`src/rtl/multicycle_control.sv`:
```
// ============================================================================
// multicycle_control : FETCH/DECODE/EXEC/MEM/WB sequencer with memory timeout
// Revision 1.0
// ============================================================================
`default_nettype none

module multicycle_control #(
  parameter int OP_WIDTH    = 2,
  parameter int CNT_WIDTH   = 16,
  parameter int MEM_TIMEOUT = 15
) (
  input  logic                 clk,
  input  logic                 rst,
  input  logic                 run,
  input  logic [OP_WIDTH-1:0]  op,
  input  logic                 mem_ready,
  output logic                 pc_write,
  output logic                 ir_write,
  output logic                 i_or_d,
  output logic                 reg_dst,
  output logic                 reg_write,
  output logic                 alu_src,
  output logic                 branch,
  output logic                 mem_read,
  output logic                 mem_write,
  output logic                 mem_to_reg,
  output logic [1:0]           alu_op,
  output logic                 instr_done,
  output logic                 illegal_op,
  output logic                 bus_error,
  output logic [CNT_WIDTH-1:0] instr_count
);

  typedef enum logic [2:0] {
    S_IDLE   = 3'd0,
    S_FETCH  = 3'd1,
    S_DECODE = 3'd2,
    S_EXEC   = 3'd3,
    S_MEM_RD = 3'd4,
    S_MEM_WR = 3'd5,
    S_WB_ALU = 3'd6,
    S_WB_MEM = 3'd7
  } state_t;

  localparam int WAIT_W = (MEM_TIMEOUT > 1) ? $clog2(MEM_TIMEOUT + 1) : 1;
  localparam logic [WAIT_W-1:0] WAIT_LAST = WAIT_W'((MEM_TIMEOUT > 0) ? MEM_TIMEOUT - 1 : 0);

  state_t                state_q, state_d;
  logic [1:0]            op_q, op_d;
  logic [WAIT_W-1:0]     wait_q, wait_d;
  logic [CNT_WIDTH-1:0]  count_q, count_d;

  logic   w_op_illegal;
  logic   w_timeout;
  logic   w_mem_state;
  state_t w_after_retire;

  // Only opcodes 0..3 exist; any set bit above bit 1 makes the opcode illegal.
  generate
    if (OP_WIDTH > 2) begin : g_op_wide
      assign w_op_illegal = |op[OP_WIDTH-1:2];
    end else begin : g_op_narrow
      assign w_op_illegal = 1'b0;
    end
  endgenerate

  // This cycle is the MEM_TIMEOUT-th consecutive not-ready cycle.
  assign w_timeout      = (MEM_TIMEOUT != 0) && !mem_ready && (wait_q == WAIT_LAST);
  assign w_mem_state    = (state_q == S_FETCH) || (state_q == S_MEM_RD) || (state_q == S_MEM_WR);
  assign w_after_retire = run ? S_FETCH : S_IDLE;

  always_comb begin
    state_d    = state_q;
    op_d       = op_q;
    pc_write   = 1'b0;
    ir_write   = 1'b0;
    i_or_d     = 1'b0;
    reg_dst    = 1'b0;
    reg_write  = 1'b0;
    alu_src    = 1'b0;
    branch     = 1'b0;
    mem_read   = 1'b0;
    mem_write  = 1'b0;
    mem_to_reg = 1'b0;
    alu_op     = 2'b00;
    instr_done = 1'b0;
    illegal_op = 1'b0;
    bus_error  = 1'b0;

    case (state_q)
      S_IDLE: begin
        if (run) state_d = S_FETCH;
      end
      S_FETCH: begin
        mem_read = 1'b1;
        if (mem_ready) begin
          pc_write = 1'b1;
          ir_write = 1'b1;
          state_d  = S_DECODE;
        end else if (w_timeout) begin
          bus_error = 1'b1;
          state_d   = S_IDLE;
        end
      end
      S_DECODE: begin
        op_d = op[1:0];
        if (w_op_illegal) begin
          illegal_op = 1'b1;
          state_d    = w_after_retire;
        end else begin
          state_d = S_EXEC;
        end
      end
      S_EXEC: begin
        case (op_q)
          2'd0: begin
            alu_op  = 2'b10;
            state_d = S_WB_ALU;
          end
          2'd1: begin
            alu_src = 1'b1;
            state_d = S_MEM_RD;
          end
          2'd2: begin
            alu_src = 1'b1;
            state_d = S_MEM_WR;
          end
          2'd3: begin
            branch     = 1'b1;
            alu_op     = 2'b01;
            instr_done = 1'b1;
            state_d    = w_after_retire;
          end
        endcase
      end
      S_MEM_RD: begin
        mem_read = 1'b1;
        i_or_d   = 1'b1;
        if (mem_ready) begin
          state_d = S_WB_MEM;
        end else if (w_timeout) begin
          bus_error = 1'b1;
          state_d   = S_IDLE;
        end
      end
      S_MEM_WR: begin
        mem_write = 1'b1;
        i_or_d    = 1'b1;
        if (mem_ready) begin
          instr_done = 1'b1;
          state_d    = w_after_retire;
        end else if (w_timeout) begin
          bus_error = 1'b1;
          state_d   = S_IDLE;
        end
      end
      S_WB_ALU: begin
        reg_dst    = 1'b1;
        reg_write  = 1'b1;
        instr_done = 1'b1;
        state_d    = w_after_retire;
      end
      S_WB_MEM: begin
        reg_write  = 1'b1;
        mem_to_reg = 1'b1;
        instr_done = 1'b1;
        state_d    = w_after_retire;
      end
      default: state_d = S_IDLE;
    endcase
  end

  // Staying in a memory state implies a not-ready cycle; any state change clears the count.
  always_comb begin
    wait_d = '0;
    if (w_mem_state && (state_d == state_q) && (MEM_TIMEOUT != 0)) begin
      wait_d = wait_q + WAIT_W'(1);
    end
  end

  always_comb begin
    count_d = count_q;
    if (instr_done) count_d = count_q + CNT_WIDTH'(1);
  end

  always_ff @(posedge clk) begin
    if (rst) begin
      state_q <= S_IDLE;
      op_q    <= '0;
      wait_q  <= '0;
      count_q <= '0;
    end else begin
      state_q <= state_d;
      op_q    <= op_d;
      wait_q  <= wait_d;
      count_q <= count_d;
    end
  end

  assign instr_count = count_q;

endmodule

`default_nettype wire

```
`config.mk`:
```
export PLATFORM = ihp-sg13g2
export DESIGN_NAME = multicycle_control
export DESIGN_NICKNAME = d
export VERILOG_FILES = /design/src/rtl/multicycle_control.sv
export SDC_FILE = /design/constraint.sdc
export NUM_CORES = 1
export LEC_CHECK = 0
export BUFFER_PORTS_ARGS = -buffer_cell sg13g2_buf_2
export CORE_MARGIN = 17
export CORE_UTILIZATION = 45
export CTS_BUF_LIST = sg13g2_buf_4 sg13g2_buf_8
export CTS_CLUSTER_DIAMETER = 120
export CTS_CLUSTER_SIZE = 6
export DETAILED_ROUTE_END_ITERATION = 10
export PLACE_DENSITY = 0.71
export SYNTH_ARGS = -nofsm -noshare
export SYNTH_HDL_FRONTEND = slang
export SYNTH_SLANG_ARGS = --single-unit
export TNS_END_PERCENT = 10
```
`constraint.sdc`:
```
create_clock -name clk -period 0.92 [get_ports clk]
set_input_delay 0.092 -clock clk [delete_from_list [all_inputs] [get_ports clk]]
set_output_delay 0.092 -clock clk [all_outputs]
set_load 0.03 [all_outputs]
```
`ihp-sg13g2_excerpts/config.mk`:
```
# Some lines of ihp-sg13g2/config.mk
# A value set with ?= is a default, which the design's own settings replace.
export DONT_USE_CELLS += \
sg13g2_lgcp_1 \
sg13g2_sighold \
sg13g2_slgcp_1 \
sg13g2_dfrbp_2
export IO_PLACER_V ?= Metal2
export IO_PLACER_H ?= Metal3
export MIN_ROUTING_LAYER    ?= Metal2
export MAX_ROUTING_LAYER    ?= Metal5
```
`ihp-sg13g2_excerpts/tech.lef`:
```
# Some lines of ihp-sg13g2/lef/sg13g2_tech.lef
LAYER Metal1
  TYPE ROUTING ;
  DIRECTION HORIZONTAL ;
  PITCH 0.42 ;
  WIDTH 0.16 ;
END Metal1
LAYER Metal2
  TYPE ROUTING ;
  DIRECTION VERTICAL ;
  PITCH 0.48 ;
  WIDTH 0.20 ;
END Metal2
LAYER Metal3
  TYPE ROUTING ;
  DIRECTION HORIZONTAL ;
  PITCH 0.42 ;
  WIDTH 0.20 ;
END Metal3
LAYER Metal4
  TYPE ROUTING ;
  DIRECTION VERTICAL ;
  PITCH 0.48 ;
  WIDTH 0.20 ;
END Metal4
LAYER Metal5
  TYPE ROUTING ;
  DIRECTION HORIZONTAL ;
  PITCH 0.42 ;
  WIDTH 0.20 ;
END Metal5
# Some lines of ihp-sg13g2/lef/sg13g2_stdcell.lef
SITE CoreSite
  CLASS CORE ;
  SIZE 0.48 BY 3.78 ;
END CoreSite
```
`ihp-sg13g2_excerpts/setRC.tcl`:
```
# Some lines of ihp-sg13g2/setRC.tcl
# kohm/um and pF/um, for estimates until the routed wires are extracted.
set_layer_rc -layer Metal2 -resistance 2.53519E-03 -capacitance 1.69121E-04
set_layer_rc -layer Metal3 -resistance 1.54329E-03 -capacitance 1.82832E-04
set_layer_rc -layer Metal4 -resistance 6.31424E-04 -capacitance 1.66454E-04
set_layer_rc -layer Metal5 -resistance 6.84051E-04 -capacitance 8.57431E-05
set_wire_rc -signal -resistance 2.07259E-03 -capacitance 1.73072E-04
set_wire_rc -clock -resistance 2.48603E-03 -capacitance 1.44812E-04
```
`ihp-sg13g2_excerpts/cells.lib`:
```
/* An excerpt, not the whole library; the values are those that the flow read. Cells: for some kinds
   of gate, the type with the most total area after synthesis (run 1). Some cells of the worst setup
   path after synthesis (run 1) are included. Delay tables are given for some arcs of that path.
   Everything else is left out. */
/* ihp-sg13g2/lib/sg13g2_stdcell_typ_1p20V_25C.lib */
library (sg13g2_stdcell_typ_1p20V_25C) {
  delay_model : table_lookup;
  capacitive_load_unit (1,pf);
  leakage_power_unit : "1pW";
  time_unit : "1ns";
  voltage_unit : "1V";
  nom_temperature : 25;
  nom_voltage : 1.2;
  operating_conditions (sg13g2_stdcell_typ_1p20V_25C) {
    process : 1;
    temperature : 25;
    voltage : 1.2;
  }
  lu_table_template (TIMING_DELAY_7x7ds1) {
    variable_1 : input_net_transition;
    variable_2 : total_output_net_capacitance;
  }
  cell (sg13g2_a21oi_1) {
    area : 9.072;
    cell_leakage_power : 114.477;
    pin (Y) {
      direction : "output";
      function : "!((A1*A2)+B1)";
    }
    pin (A1) {
      direction : "input";
      capacitance : 0.00301392;
    }
    pin (A2) {
      direction : "input";
      capacitance : 0.00304949;
    }
    pin (B1) {
      direction : "input";
      capacitance : 0.00287829;
    }
  }
  cell (sg13g2_buf_1) {
    area : 7.2576;
    pin (X) {
      direction : "output";
      function : "A";
      timing () {
        related_pin : "A";
        timing_sense : positive_unate;
        timing_type : combinational;
        cell_fall (TIMING_DELAY_7x7ds1) {
          index_1 ("0.0186, 0.0966, 0.174, 0.3294, 0.6408, 1.263, 2.5074");
          index_2 ("0.001, 0.0234, 0.039, 0.0648, 0.108, 0.18, 0.3");
          values ( \
            "0.0526983, 0.107891, 0.142774, 0.200168, 0.296146, 0.455843, 0.722237", \
            "0.0854813, 0.142136, 0.177085, 0.234525, 0.330515, 0.491617, 0.756459", \
            "0.105421, 0.163464, 0.198522, 0.256115, 0.352066, 0.511884, 0.778005", \
            "0.132725, 0.194589, 0.229552, 0.287209, 0.383192, 0.54323, 0.809102", \
            "0.16867, 0.237272, 0.27227, 0.32979, 0.425438, 0.585066, 0.851331", \
            "0.212305, 0.292907, 0.329177, 0.387075, 0.482603, 0.641712, 0.908017", \
            "0.262584, 0.362418, 0.402889, 0.463657, 0.559591, 0.719389, 0.985341" \
          );
        }
      }
    }
    pin (A) {
      direction : "input";
      capacitance : 0.00226339;
    }
  }
  cell (sg13g2_dfrbpq_1) {
    area : 48.9888;
    cell_leakage_power : 510.516;
    pin (Q) {
      direction : "output";
      function : "IQ";
    }
    pin (CLK) {
      direction : "input";
      capacitance : 0.00276968;
    }
    pin (D) {
      direction : "input";
      capacitance : 0.00141962;
    }
    pin (RESET_B) {
      direction : "input";
      capacitance : 0.00508666;
    }
    ff (IQ,IQN) {
      clear : "RESET_B'";
      clocked_on : "CLK";
      next_state : "D";
    }
  }
  cell (sg13g2_nand2_1) {
    area : 7.2576;
    cell_leakage_power : 81.2456;
    pin (Y) {
      direction : "output";
      function : "!(A*B)";
    }
    pin (A) {
      direction : "input";
      capacitance : 0.00288593;
    }
    pin (B) {
      direction : "input";
      capacitance : 0.00297812;
    }
  }
  cell (sg13g2_nor4_1) {
    area : 10.8864;
    pin (Y) {
      direction : "output";
      function : "!(A+B+C+D)";
      timing () {
        related_pin : "C";
        timing_sense : negative_unate;
        timing_type : combinational;
        cell_rise (TIMING_DELAY_7x7ds1) {
          index_1 ("0.0186, 0.0966, 0.174, 0.3294, 0.6408, 1.263, 2.5074");
          index_2 ("0.001, 0.0234, 0.039, 0.0648, 0.108, 0.18, 0.3");
          values ( \
            "0.0976314, 0.364548, 0.54786, 0.850522, 1.35733, 2.20188, 3.60953", \
            "0.121566, 0.390387, 0.574334, 0.877756, 1.38513, 2.22972, 3.63807", \
            "0.138547, 0.414868, 0.598958, 0.902999, 1.41077, 2.25563, 3.66303", \
            "0.163263, 0.464243, 0.65016, 0.954189, 1.46602, 2.3075, 3.71508", \
            "0.196513, 0.553397, 0.750414, 1.06015, 1.56927, 2.41505, 3.82401", \
            "0.248166, 0.692321, 0.918785, 1.25439, 1.78005, 2.62844, 4.03674", \
            "0.331906, 0.897811, 1.17703, 1.5711, 2.1554, 3.04668, 4.46944" \
          );
        }
      }
    }
    pin (A) {
      direction : "input";
      capacitance : 0.00298675;
    }
    pin (B) {
      direction : "input";
      capacitance : 0.003003;
    }
    pin (C) {
      direction : "input";
      capacitance : 0.00297233;
    }
    pin (D) {
      direction : "input";
      capacitance : 0.00283259;
    }
  }
  cell (sg13g2_o21ai_1) {
    area : 9.072;
    cell_leakage_power : 126.64;
    pin (Y) {
      direction : "output";
      function : "!((A1+A2)*B1)";
    }
    pin (A1) {
      direction : "input";
      capacitance : 0.00337155;
    }
    pin (A2) {
      direction : "input";
      capacitance : 0.0033406;
    }
    pin (B1) {
      direction : "input";
      capacitance : 0.00320963;
    }
  }
}
```
* Cells and area after synthesis (run 1), for the excerpt's cell types *
cells by type
  cell              count  area (µm²)
  dfrbpq_1          25     1224.7
  a21oi_1           20     181.4
  o21ai_1           15     136.1
  nand2_1           15     108.9
  buf_1             7      50.8
  nor4_1            3      32.7
  other types (25)  101    1090.4
  all cells         186    2824.9

* Worst setup path after synthesis (run 1), arc by arc *
OpenSTA, ideal clock, no wires.

start of the path
  path type = register -> output
  clock arrival at the launching flip-flop = 0.0000 ns

arc by arc
  cell      pins    edges       slew at the input (ns)  fanout  load capacitance (pF)  cell delay (ns)  output arrival (ns)
  dfrbpq_1  CLK->Q  rise->fall  0.0000                  1       0.0084                 0.1635           0.1635
  buf_8     A->X    fall->fall  0.0358                  8       0.0205                 0.0781           0.2416
  buf_1     A->X    fall->fall  0.0239                  10      0.0301                 0.1251           0.3667
  nor4_1    C->Y    fall->rise  0.0997                  2       0.0323                 0.4962           0.8630
  buf_1     A->X    rise->rise  0.5850                  1       0.0300                 0.2590           1.1219

at the end point
  arrival = 1.1219 ns
  data required time = 0.8280 ns
  path slack = -0.2939 ns

==> results of run 1 <==
-- power groups by stage --
stage               combinational, µW  clock, µW  sequential (µW)
floorplan                         281          0             1570
global placement                  436          0             1560
detailed placement                436          0             1560
CTS                               577        462             1550
global route                      678        498             1550
finish                            629        445             1550
-- repair_timing --
| action | in CTS | in global routing |
|---|---|---|
| pin swaps | 20 | 11 |
| gates cloned | 0 | 0 |
| resized for setup | 43 | 15 |
| setup buffers | 6 | 1 |
| setup endpoints to repair | 37 | 38 |
-- stage by stage --
| stage | instance area (µm²) | TNS (ns) | util | std cells | setup WS [ns] |
|---|---|---|---|---|---|
| 2_1_floorplan | 3050 | -0.686 | - | 210 | -0.0740 |
| 3_3_place_gp | 3580 | -0.321 | 0.601 | 278 | -0.0435 |
| 3_5_place_dp | 3580 | -0.638 | 0.601 | 278 | -0.0695 |
| 4_1_cts | 3990 | -2.09 | 0.670 | 292 | -0.132 |
| 5_1_grt | 4070 | -5.15 | 0.684 | 293 | -0.215 |
| 6_report | 4070 | -2.58 | 0.684 | 293 | -0.149 |
-- flip-flops by register name (all words and copies together) (netlist names) --
| register | cells |
|---|---|
| wait_q | 4 |
| state_q | 3 |
| instr_count | 16 |
| op_q | 2 |
-- worst min-delay path: stages --
cell and delay [ns]:
sg13g2_buf_2 0.06, sg13g2_nand2_1 0.04, sg13g2_a21oi_1 0.05
-- cell usage after synthesis (all sizes together) --
master / count / share of area
dfrbpq: 25 / 0.43
a21oi: 20 / 0.064
nand2: 15 / 0.039
o21ai: 15 / 0.048
buf: 14 / 0.057
nor2: 14 / 0.036
nand3: 11 / 0.035
and2: 9 / 0.029
nor2b: 7 / 0.022
and4: 6 / 0.031
inv: 6 / 0.012
xnor2: 6 / 0.031
a21o: 5 / 0.023
nand4: 5 / 0.019
or3: 5 / 0.022
nand3b: 4 / 0.018
mux2: 3 / 0.019
nand2b: 3 / 0.0096
nor4: 3 / 0.012
a22oi: 2 / 0.0077
or4: 2 / 0.010
a221oi: 1 / 0.0051
nor3: 1 / 0.0032
or2: 1 / 0.0032
tiehi: 1 / 0.0026
tielo: 1 / 0.0026
xor2: 1 / 0.0051
-- area by class of cell --
type                       count  area (µm²)  area share
timing repair buffer          89        1030       0.252
inverter                       6        32.7     0.00803
clock buffer                   5        72.6      0.0178
sequential                    25        1250       0.308
multi-input combinational    139        1480       0.364
tie                           26         189      0.0464
clock inverter                 3        16.3     0.00401
-- worst max path at each step --
stage	startpoint	end	slack, ns	cells after the start
after detailed placement	state_q[2]$_SDFF_PP0_	state_q[1]$_SDFF_PP0_	-0.07	6
after CTS	state_q[2]$_SDFF_PP0_	alu_src	-0.13	6
after global placement	state_q[2]$_SDFF_PP0_	state_q[1]$_SDFF_PP0_	-0.04	6
after floorplan	instr_count[5]$_SDFFE_PP0P_	instr_count[12]$_SDFFE_PP0P_	-0.07	5
after global routing	state_q[2]$_SDFF_PP0_	alu_op[0]	-0.21	6
final	state_q[2]$_SDFF_PP0_	branch	-0.15	6
-- routing by layer --
metal / vias up / wire [µm] / track usage
Metal1: 857 / - / -
Metal2: 695 / 3320 / 0.160
Metal3: 20 / 2410 / 0.101
Metal4: 0 / 67 / 0
Metal5: - / 0 / 0
-- cell families (layout without fill, tap and decap cells) --
family | after synthesis | count (layout) | synth area share
and+or+nand+nor | 86 | 86 | 0.290
AOI/OAI and AO/OA | 43 | 43 | 0.148
DFF | 25 | 25 | 0.434
buffers and inverters | 20 | 103 | 0.0681
xor gates and xnor gates | 7 | 7 | 0.0360
muxes | 3 | 3 | 0.0193
other | 2 | 26 | 0.00514
==> impl_summary.txt, run 1 <==
----------------------------------------------------
[Run status]
  Result of the run ... finished, violations left
  Violated checks ... setup timing

[Job]
  Max Cap Viol ... 0

[Worst setup path]
  Slowest CP cell ... sg13g2_dfrbpq_2
  Top cell family by delay on the critical path ... simple AND/OR/NAND/NOR gates
  Startpoint types ... flop
  Worst EP required ... 0.83 ns
  Worst Setup End Kind ... output port
  Worst-path cell chain ... buf_8 -> nand2b_2 -> buf_2 -> or2_1 -> nor2_2 -> buf_2
  WP buf/inv ... 3
  Setup slack of the most critical reg-to-reg path ... -0.08 ns
  Worst-path fanout max ... 4
  Slowest stage delay, CP ... 0.21 ns
  Number of cells on the worst reg-to-reg path ... 7
  Crit path top cell by count ... sg13g2_buf_2
  Critical Path AT ... 0.98 ns
  Reg2reg end ... instr_count[7]$_SDFFE_PP0P_
  Worst Path Class, Setup ... flop to output port
  RR Startpoint ... state_q[2]$_SDFF_PP0_

[Route]
  Final ANT Viol Nets ... 0
  Via-to-Cell Ratio ... 5.37
  DR WL/cell ... 19.8 µm
  Drt first pass iters ... 4
  DRC viols ... 0
  Wire length after detailed routing ... 5800 µm
  Total via count in the routed design ... 1572
  Drt first-iter violations ... 70

[Global route]
  Number of global-route vias before repair ... 1656
  Remaining Overflow, GRT ... 0
  Antenna violations before repair ... 0
  Largest net degree at the start of global routing ... 9
  Aggregate global-route resource usage ... 0.0635
  Global-route wire length before repair ... 9190 µm

[Min path]
  Critical hold path startpoint ... op[1]
  Worst hold path depth ... 3
  Hold EP ... op_q[1]$_SDFFE_PP0P_
  Type of the most critical hold path ... input pin to flop

[Logic synthesis]
  Register area share after synthesis ... 0.434
  Cell variety after synth ... 31
  Post-synthesis register bit count ... 25
  Synthesized area divided by synthesized cell count ... 15.2 µm²
  Cell area after synthesis ... 2830 µm²
  Syn. warnings ... 1
  Post-Synthesis Cells ... 186

[Final layout]
  Share of layout cells above drive strength 1 ... 0.341
  Final nets ... 298
  Highest-count cells in the layout ignoring fill and taps ... sg13g2_buf_2, sg13g2_buf_1, sg13g2_tiehi
  Filler Cell Count ... 303
  Leading cell type in the layout, fill and taps excluded ... sg13g2_buf_2
  Area Overhead vs Synth ... 44.0%
  Count of inserted antenna diode cells ... 0

[Placement]
  Quantity of I/O buffers inserted on ports ... 35
  Post-detailed-placement half-perimeter wirelength ... 4260 µm
  Final estimated routing congestion in global placement ... 0.473

[Die]
  Number of cell rows ... 20
  Die outline width ... 113 µm
  Die Y-Extent ... 113 µm
  Number of placed I/O pins ... 37
  Initial core utilization ... 0.475
  Core Area ... 5950 µm²
  Die ar. ... 12800 µm²
  Tapcells inserted ... 0

[Power]
  Relative contribution of combinational cells to total power ... 0.240
  Switching Fraction ... 0.217
  Power Density ... 645 nW/µm²
  Cell internal power dissipation ... 2050 µW
  Part of the power in the clock network ... 0.170
  VDD IR-drop max ... 8490 µV
  Overall power ... 2620 µW
  Total net switching power ... 568 µW
  Leakage power ... 0.145 µW
  Sequential fraction of design power ... 0.591

[CTS]
  Number of hold-repair buffers added at the cts stage ... 0
  Deepest clock path buffer count ... 2
  Insertion delay of the later-clocked pin in the worst-skew pair ... 0.19 ns
  Cts bufs inserted ... 5
  Clock-pin slew reported for the worst setup and hold paths after clock tree synthesis ... 0.05 ns
  H-Tree Depth ... 2
  Clock sinks ... 25
  Buffer type at the clock tree root ... sg13g2_buf_4
  Clock tree from TritonCTS ... built

[STA]
  Unrepaired setup endpoints after global routing ... true
  Max Transition Viols Final ... 0
  Final Worst Setup Slack ... -0.149 ns
  Highest clock rate ... 935 MHz
  Final-report setup violation count ... 38
  Tightest slew margin relative to the limit ... 0.925
  Final Cycle Share ... 1.16
  Worst Clk Skew ... 0.00451 ns
  Number of max-fanout violations in the final report ... 0
  Final hold vios ... 0
  Worst Hold Slack ... 0.0758 ns
  Clock period minus worst slack ... 1.07 ns
  Transition at the pin with the smallest max-transition slack ... 0.188 ns

----------------------------------------------------
Note: power is estimated with default switching activity, not from simulation.
==> run 2, diff against run 1 <==
- ABC_AREA: unset -> 1
- PLACE_DENSITY: 0.71 -> 0.72
==> run 2 against run 1 <==
Effect of this change: the flow still finishes with violations (setup timing); synthesized cell count is 6.5% lower; critical path depth is 6 higher; clock skew is 0.0020 ns lower; fmax is 17% lower; combinational power is 57% lower; first-iteration DRC count is 19% lower; routed wire length is 5.7% lower; sequential share of layout area is 1.4 points higher; register-to-register slack worse by 0.29 ns; via count is 3.6% lower; worst hold slack worse by 0.020 ns.
==> impl_summary.txt, run 2 <==
----------------------------------------------------
[Route]
  Total via count in the routed design ... 1515
  Routed wire length on Metal3 ... 2030 µm
  Final ANT Viol Nets ... 0
  Drt first-iter violations ... 57
  DR WL/cell ... 16.8 µm
  Drt first pass iters ... 4
  Via-to-Cell Ratio ... 4.65
  Wire length on Metal2 ... 3280 µm
  DRC viols ... 0
  Detail Route Metal4 WL ... 158 µm
  Wire length after detailed routing ... 5470 µm

[STA]
  Transition at the pin with the smallest max-transition slack ... 0.227 ns
  Worst Clk Skew ... 0.00256 ns
  Final Worst Setup Slack ... -0.373 ns
  Total Neg Setup Slack ... -7.87 ns
  Final Cycle Share ... 1.41
  Highest clock rate ... 773 MHz
  Max Transition Viols Final ... 0
  Final hold vios ... 0
  Worst Hold Slack ... 0.0559 ns
  Clock period minus worst slack ... 1.29 ns
  Unrepaired setup endpoints after global routing ... true
  Number of max-fanout violations in the final report ... 0
  Final-report setup violation count ... 35
  Tightest slew margin relative to the limit ... 0.910

[Global route]
  Global-route wire length before repair ... 8700 µm
  Antenna violations before repair ... 0
  Remaining Overflow, GRT ... 0
  Largest net degree at the start of global routing ... 8
  Aggregate global-route resource usage ... 0.0642
  Number of global-route vias before repair ... 1505

[Power]
  VDD IR-drop max ... 8160 µV
  Leakage power ... 0.112 µW
  Power Density ... 587 nW/µm²

[Die]
  Die Y-Extent ... 108 µm
  Initial core utilization ... 0.467
  Die ar. ... 11700 µm²
  Number of placed I/O pins ... 37
  Core Area ... 5270 µm²
  Die outline width ... 108 µm
  Number of cell rows ... 19
  Tapcells inserted ... 0

[Placement]
  Area after detailed placement ... 3430 µm²
  Quantity of I/O buffers inserted on ports ... 35
  Post-detailed-placement half-perimeter wirelength ... 4170 µm
  Final estimated routing congestion in global placement ... 0.474

[Run status]
  Result of the run ... finished, violations left
  Violated checks ... setup timing

[Final layout]
  Number of flip-flops under the largest register name ... 16
  Share of layout cells above drive strength 1 ... 0.285
  Area of all placed cells without fillers ... 3810 µm²
  Leading cell type in the layout, fill and taps excluded ... sg13g2_buf_1
  Area Overhead vs Synth ... 54.6%
  Final nets ... 331
  Highest-count cells in the layout ignoring fill and taps ... sg13g2_buf_1, sg13g2_buf_2, sg13g2_tiehi
  Count of inserted antenna diode cells ... 0

[Logic synthesis]
  Cell variety after synth ... 27
  Cell area after synthesis ... 2470 µm²
  Cells taking the most area after synthesis ... sg13g2_dfrbpq_1, sg13g2_nor2_1, sg13g2_nand2_1
  Dominant register cell in the synthesized netlist ... sg13g2_dfrbpq_1
  Synthesized area divided by synthesized cell count ... 14.2 µm²
  Library cell with the highest instance count after synthesis ... sg13g2_nor2_1
  Post-Synthesis Cells ... 174
  Cell type contributing the most total cell area after synthesis ... sg13g2_dfrbpq_1
  Top-area cell type share of the netlist area ... 0.497
  Top cell types by occurrence after synthesis ... sg13g2_nor2_1, sg13g2_dfrbpq_1, sg13g2_inv_1
  Register area share after synthesis ... 0.497
  Post-synthesis register bit count ... 25
  Syn. warnings ... 1

[CTS]
  Cts bufs inserted ... 5
  Clock tree from TritonCTS ... built
  Clock sinks ... 25
  H-Tree Depth ... 2
  Number of hold-repair buffers added at the cts stage ... 0
  Insertion delay of the later-clocked pin in the worst-skew pair ... 0.19 ns
  Clock-pin slew reported for the worst setup and hold paths after clock tree synthesis ... 0.05 ns
  Buffer type at the clock tree root ... sg13g2_buf_4
  Deepest clock path buffer count ... 2

[Job]
  Max Cap Viol ... 0

[Worst setup path]
  Worst-path fanout max ... 4
  Worst EP required ... 1.00 ns
  Worst-path cell chain ... inv_4 -> nor2_2 -> nand3_1 -> nand3_1 -> buf_1 -> buf_1 -> nand3_1 -> nor3_1 -> buf_2 -> nand2_1 -> nand2b_1 -> and3_1
  WP buf/inv ... 4
  Worst Setup End Kind ... flop
  Top cell family by delay on the critical path ... simple AND/OR/NAND/NOR gates
  Critical Path AT ... 1.37 ns
  Worst Path Class, Setup ... flop to flop
  Crit path top cell by count ... sg13g2_nand3_1
  Slowest stage delay, CP ... 0.22 ns
  Slowest CP cell ... sg13g2_dfrbpq_2
  Startpoint types ... flop

[Min path]
  Type of the most critical hold path ... input pin to flop

----------------------------------------------------
==> run 2: cell types whose count changed in the layout (fill, tap and decap cells not counted), moves of 10 or more <==
| cell | before | now |
|---|---|---|
| sg13g2_a21oi_1 | 18 | 5 |
| sg13g2_buf_1 | 31 | 79 |
| sg13g2_buf_8 | 12 | 1 |
| sg13g2_dfrbpq_1 | 9 | 22 |
| sg13g2_dfrbpq_2 | 16 | 3 |
| sg13g2_inv_1 | 9 | 24 |
| sg13g2_nor3_1 | 1 | 11 |
==> run 2: per-layer routing <==
metal   GRT usage  part of all wire  vias to the layer above
Metal3     0.0881              0.37                       29
Metal4          0             0.029                        0
Metal1          -                 -                      849
Metal2      0.182              0.60                      637
Metal5          0                 0                        -
==> run 2: layout make-up <==
class                   instances  area (µm²)
repair buffers                126        1030
clock buffers                   5        72.6
multi-input cells             113        1100
fillers                       258        1460
clock inverters                 3        16.3
inverters                      28         172
flip-flops and latches         25        1230
tie cells                      26         189
==> run 2: repair_timing <==
action                                  in CTS  in global routing
resized for setup                           21                 16
setup buffers                               11                 11
endpoints found under the setup margin      35                 36
pin swaps                                   10                  6
==> run 2: path summary, 6_finish.rpt <==
check / from / endpoint / slack, ns / cells after the start
setup / recovery: state_q[0]$_SDFF_PP0_ / instr_count[14]$_SDFFE_PP0P_ / -0.37 / 12
hold / removal: op[0] / op_q[0]$_SDFFE_PP0P_ / 0.06 / 3
setup reg to reg: state_q[0]$_SDFF_PP0_ / instr_count[14]$_SDFFE_PP0P_ / -0.37 / 12
hold reg to reg: wait_q[2]$_SDFF_PP0_ / wait_q[2]$_SDFF_PP0_ / 0.34 / 2
==> run 2: where the power goes <==
group | switching [µW] | internal [µW]
combinational | 156 | 115
clock | 240 | 211
sequential | 14.1 | 1500
==> run 2: stage by stage <==
stage               setup slack (ns)  cells   util  power [µW]
floorplan                     -0.282    198      -        1650
global placement              -0.263    296  0.650        1740
detailed placement            -0.292    296  0.650        1750
CTS                           -0.290    315  0.696        2230
global route                  -0.459    326  0.723        2310
finish                        -0.373    326  0.723        2240
==> run 2: tightest hold or removal path: stages <==
cell,delay [ns]
sg13g2_buf_2,0.06
sg13g2_inv_1,0.03
sg13g2_a21oi_1,0.05
==> run 2: kinds of logic (layout without fill, tap and decap cells) <==
family          after synthesis  in the layout  share of synthesized area
simple gates                 98             98                      0.354
buf+inv                      34            162                     0.0861
other cells                   2             26                    0.00589
compound gates               14             14                     0.0515
flops                        25             25                      0.497
xor+xnor                      1              1                    0.00589
==> run 3, diff against run 2 <==
- CORE_UTILIZATION: 45 -> 41
- PLACE_DENSITY: 0.72 -> 0.67
- REMOVE_ABC_BUFFERS: unset -> 1
==> run 3 against run 2 <==
Effect of this change: the flow still finishes with violations (setup timing); routed wire length is 0.75% higher; worst setup slack better by 0.073 ns; worst hold slack improved by 0.0040 ns; sequential power about the same; largest power group unchanged; first-iteration DRC count increased by 26%; fmax up 6.0%; combinational power barely moved; die area up 6.6%.
==> impl_summary.txt, run 3 (synthesis results as in run 2) <==
----------------------------------------------------
[Global route]
  Number of global-route vias before repair ... 1514
  Remaining Overflow, GRT ... 0
  Aggregate global-route resource usage ... 0.0622
  Antenna violations before repair ... 0
  Largest net degree at the start of global routing ... 9
  Global-route wire length before repair ... 8790 µm

[CTS]
  H-Tree Depth ... 2
  Cts bufs inserted ... 5
  Deepest clock path buffer count ... 2
  Insertion delay of the later-clocked pin in the worst-skew pair ... 0.19 ns
  Clock sinks ... 25
  Clock-pin slew reported for the worst setup and hold paths after clock tree synthesis ... 0.05 ns
  Buffer type at the clock tree root ... sg13g2_buf_4
  Clock tree from TritonCTS ... built

[Placement]
  Quantity of I/O buffers inserted on ports ... 35
  Post-detailed-placement half-perimeter wirelength ... 4260 µm
  Area after detailed placement ... 3420 µm²
  Final estimated routing congestion in global placement ... 0.516
  Placed cell count ... 296

[Worst setup path]
  Startpoint types ... flop
  Worst EP required ... 0.99 ns
  Worst Path Class, Setup ... flop to flop
  Slowest stage delay, CP ... 0.22 ns
  Slowest CP cell ... sg13g2_dfrbpq_2
  Top cell family by delay on the critical path ... simple AND/OR/NAND/NOR gates
  Worst-path fanout max ... 6
  Worst-path cell chain ... inv_4 -> nor2_2 -> nand3_1 -> nand3_1 -> nand4_1 -> buf_2 -> nor2_2 -> buf_2 -> nor2_1 -> nor3_1
  Worst Setup End Kind ... flop
  WP buf/inv ... 3
  Critical Path AT ... 1.29 ns

[STA]
  Tightest slew margin relative to the limit ... 0.918
  Worst Clk Skew ... 0.00751 ns
  Worst Hold Slack ... 0.0599 ns
  Number of max-fanout violations in the final report ... 0
  Final Cycle Share ... 1.33
  Transition at the pin with the smallest max-transition slack ... 0.206 ns
  Clock period minus worst slack ... 1.22 ns
  Final hold vios ... 0
  Total Neg Setup Slack ... -6.58 ns
  Unrepaired setup endpoints after global routing ... true
  Highest clock rate ... 819 MHz
  Final-report setup violation count ... 31
  Final Worst Setup Slack ... -0.300 ns
  Max Transition Viols Final ... 0

[Final layout]
  Leading cell type in the layout, fill and taps excluded ... sg13g2_buf_1
  Count of inserted antenna diode cells ... 0
  Highest-count cells in the layout ignoring fill and taps ... sg13g2_buf_1, sg13g2_buf_2, sg13g2_inv_1, sg13g2_tiehi, sg13g2_dfrbpq_1
  Filler Cell Count ... 327
  Area Overhead vs Synth ... 54.0%
  Number of flip-flops under the largest register name ... 16
  Share of layout cells above drive strength 1 ... 0.305
  Final nets ... 320
  Non-filler cells, final ... 315
  Area of all placed cells without fillers ... 3800 µm²

[Job]
  Max Cap Viol ... 0

[Min path]
  Type of the most critical hold path ... input pin to flop

[Power]
  Power Density ... 590 nW/µm²
  Cell internal power dissipation ... 1830 µW
  Leakage power ... 0.142 µW
  Total net switching power ... 410 µW
  VDD IR-drop max ... 8820 µV
  Part of the power in the clock network ... 0.203
  Sequential fraction of design power ... 0.676
  Switching Fraction ... 0.183
  Relative contribution of combinational cells to total power ... 0.121

[Die]
  Die ar. ... 12400 µm²
  Initial core utilization ... 0.425
  Tapcells inserted ... 0
  Die outline width ... 112 µm
  Core Area ... 5810 µm²
  Number of placed I/O pins ... 37
  Number of cell rows ... 20
  Die Y-Extent ... 112 µm

[Run status]
  Violated checks ... setup timing
  Result of the run ... finished, violations left

[Route]
  DRC viols ... 0
  Final ANT Viol Nets ... 0
  Via-to-Cell Ratio ... 4.55
  DR WL/cell ... 17.5 µm
  Drt first-iter violations ... 72
  Drt first pass iters ... 4
  Total via count in the routed design ... 1433
  Wire length after detailed routing ... 5510 µm

----------------------------------------------------
[run 3: cell count changes in the layout (fill, tap and decap cells not counted), sizes merged]
cell,change
buf,-11
[run 3: layout make-up]
type                            count  area, µm²  area share
Multi-Input combinational cell    113       1110       0.292
Timing Repair Buffer              115       1010       0.266
Sequential cell                    25       1230       0.324
Clock inverter                      3       16.3     0.00430
Inverter                           28        171      0.0449
Tie cell                           26        189      0.0497
Clock buffer                        5       72.6      0.0191
[run 3: worst paths after layout]
check / end / start / depth (start not counted) / slack (ns)
hold / removal: op_q[1]$_SDFFE_PP0P_ / op[1] / 3 / 0.06
hold reg to reg: wait_q[2]$_SDFF_PP0_ / wait_q[2]$_SDFF_PP0_ / 2 / 0.33
setup reg to reg: instr_count[9]$_SDFFE_PP0P_ / state_q[0]$_SDFF_PP0_ / 10 / -0.30
setup / recovery: instr_count[9]$_SDFFE_PP0P_ / state_q[0]$_SDFF_PP0_ / 10 / -0.30
[run 3: what timing repair did]
item                                    CTS  global route
resized for setup                        21            27
endpoints found under the setup margin   35            39
setup buffers                             8             3
gates cloned                              0             0
pin swaps                                 4             4
hold buffers                              0             0
[run 3: layer usage]
metal	track usage	vias to the layer above	wire (µm)
Metal1	-	823	-
Metal2	0.168	584	3270
Metal3	0.0909	26	2100
Metal4	0	0	130
Metal5	0	-	0
[run 3: per-stage QoR]
stage | power (µW) | util | setup slack (ns)
after global routing | 2320 | 0.654 | -0.419
final | 2240 | 0.654 | -0.300
after CTS | 2210 | 0.630 | -0.255
after global placement | 1740 | 0.588 | -0.249
after floorplan | 1640 | - | -0.425
after detailed placement | 1750 | 0.588 | -0.324
[run 3: worst register-to-register path, delay by kind of cell (launching register included)]
family                 cells  stage delay [ns]
buffers and inverters      3             0.24
DFF                        1             0.22
and+or+nand+nor            7             0.62
[run 3: power by group through the flow]
| stage | clock network [µW] | logic (µW) | registers, µW |
|---|---|---|---|
| 2_1_floorplan | 0 | 102 | 1540 |
| 3_3_place_gp | 0 | 212 | 1530 |
| 3_5_place_dp | 0 | 214 | 1530 |
| 4_1_cts | 465 | 232 | 1510 |
| 5_1_grt | 501 | 301 | 1510 |
| 6_report | 454 | 272 | 1520 |
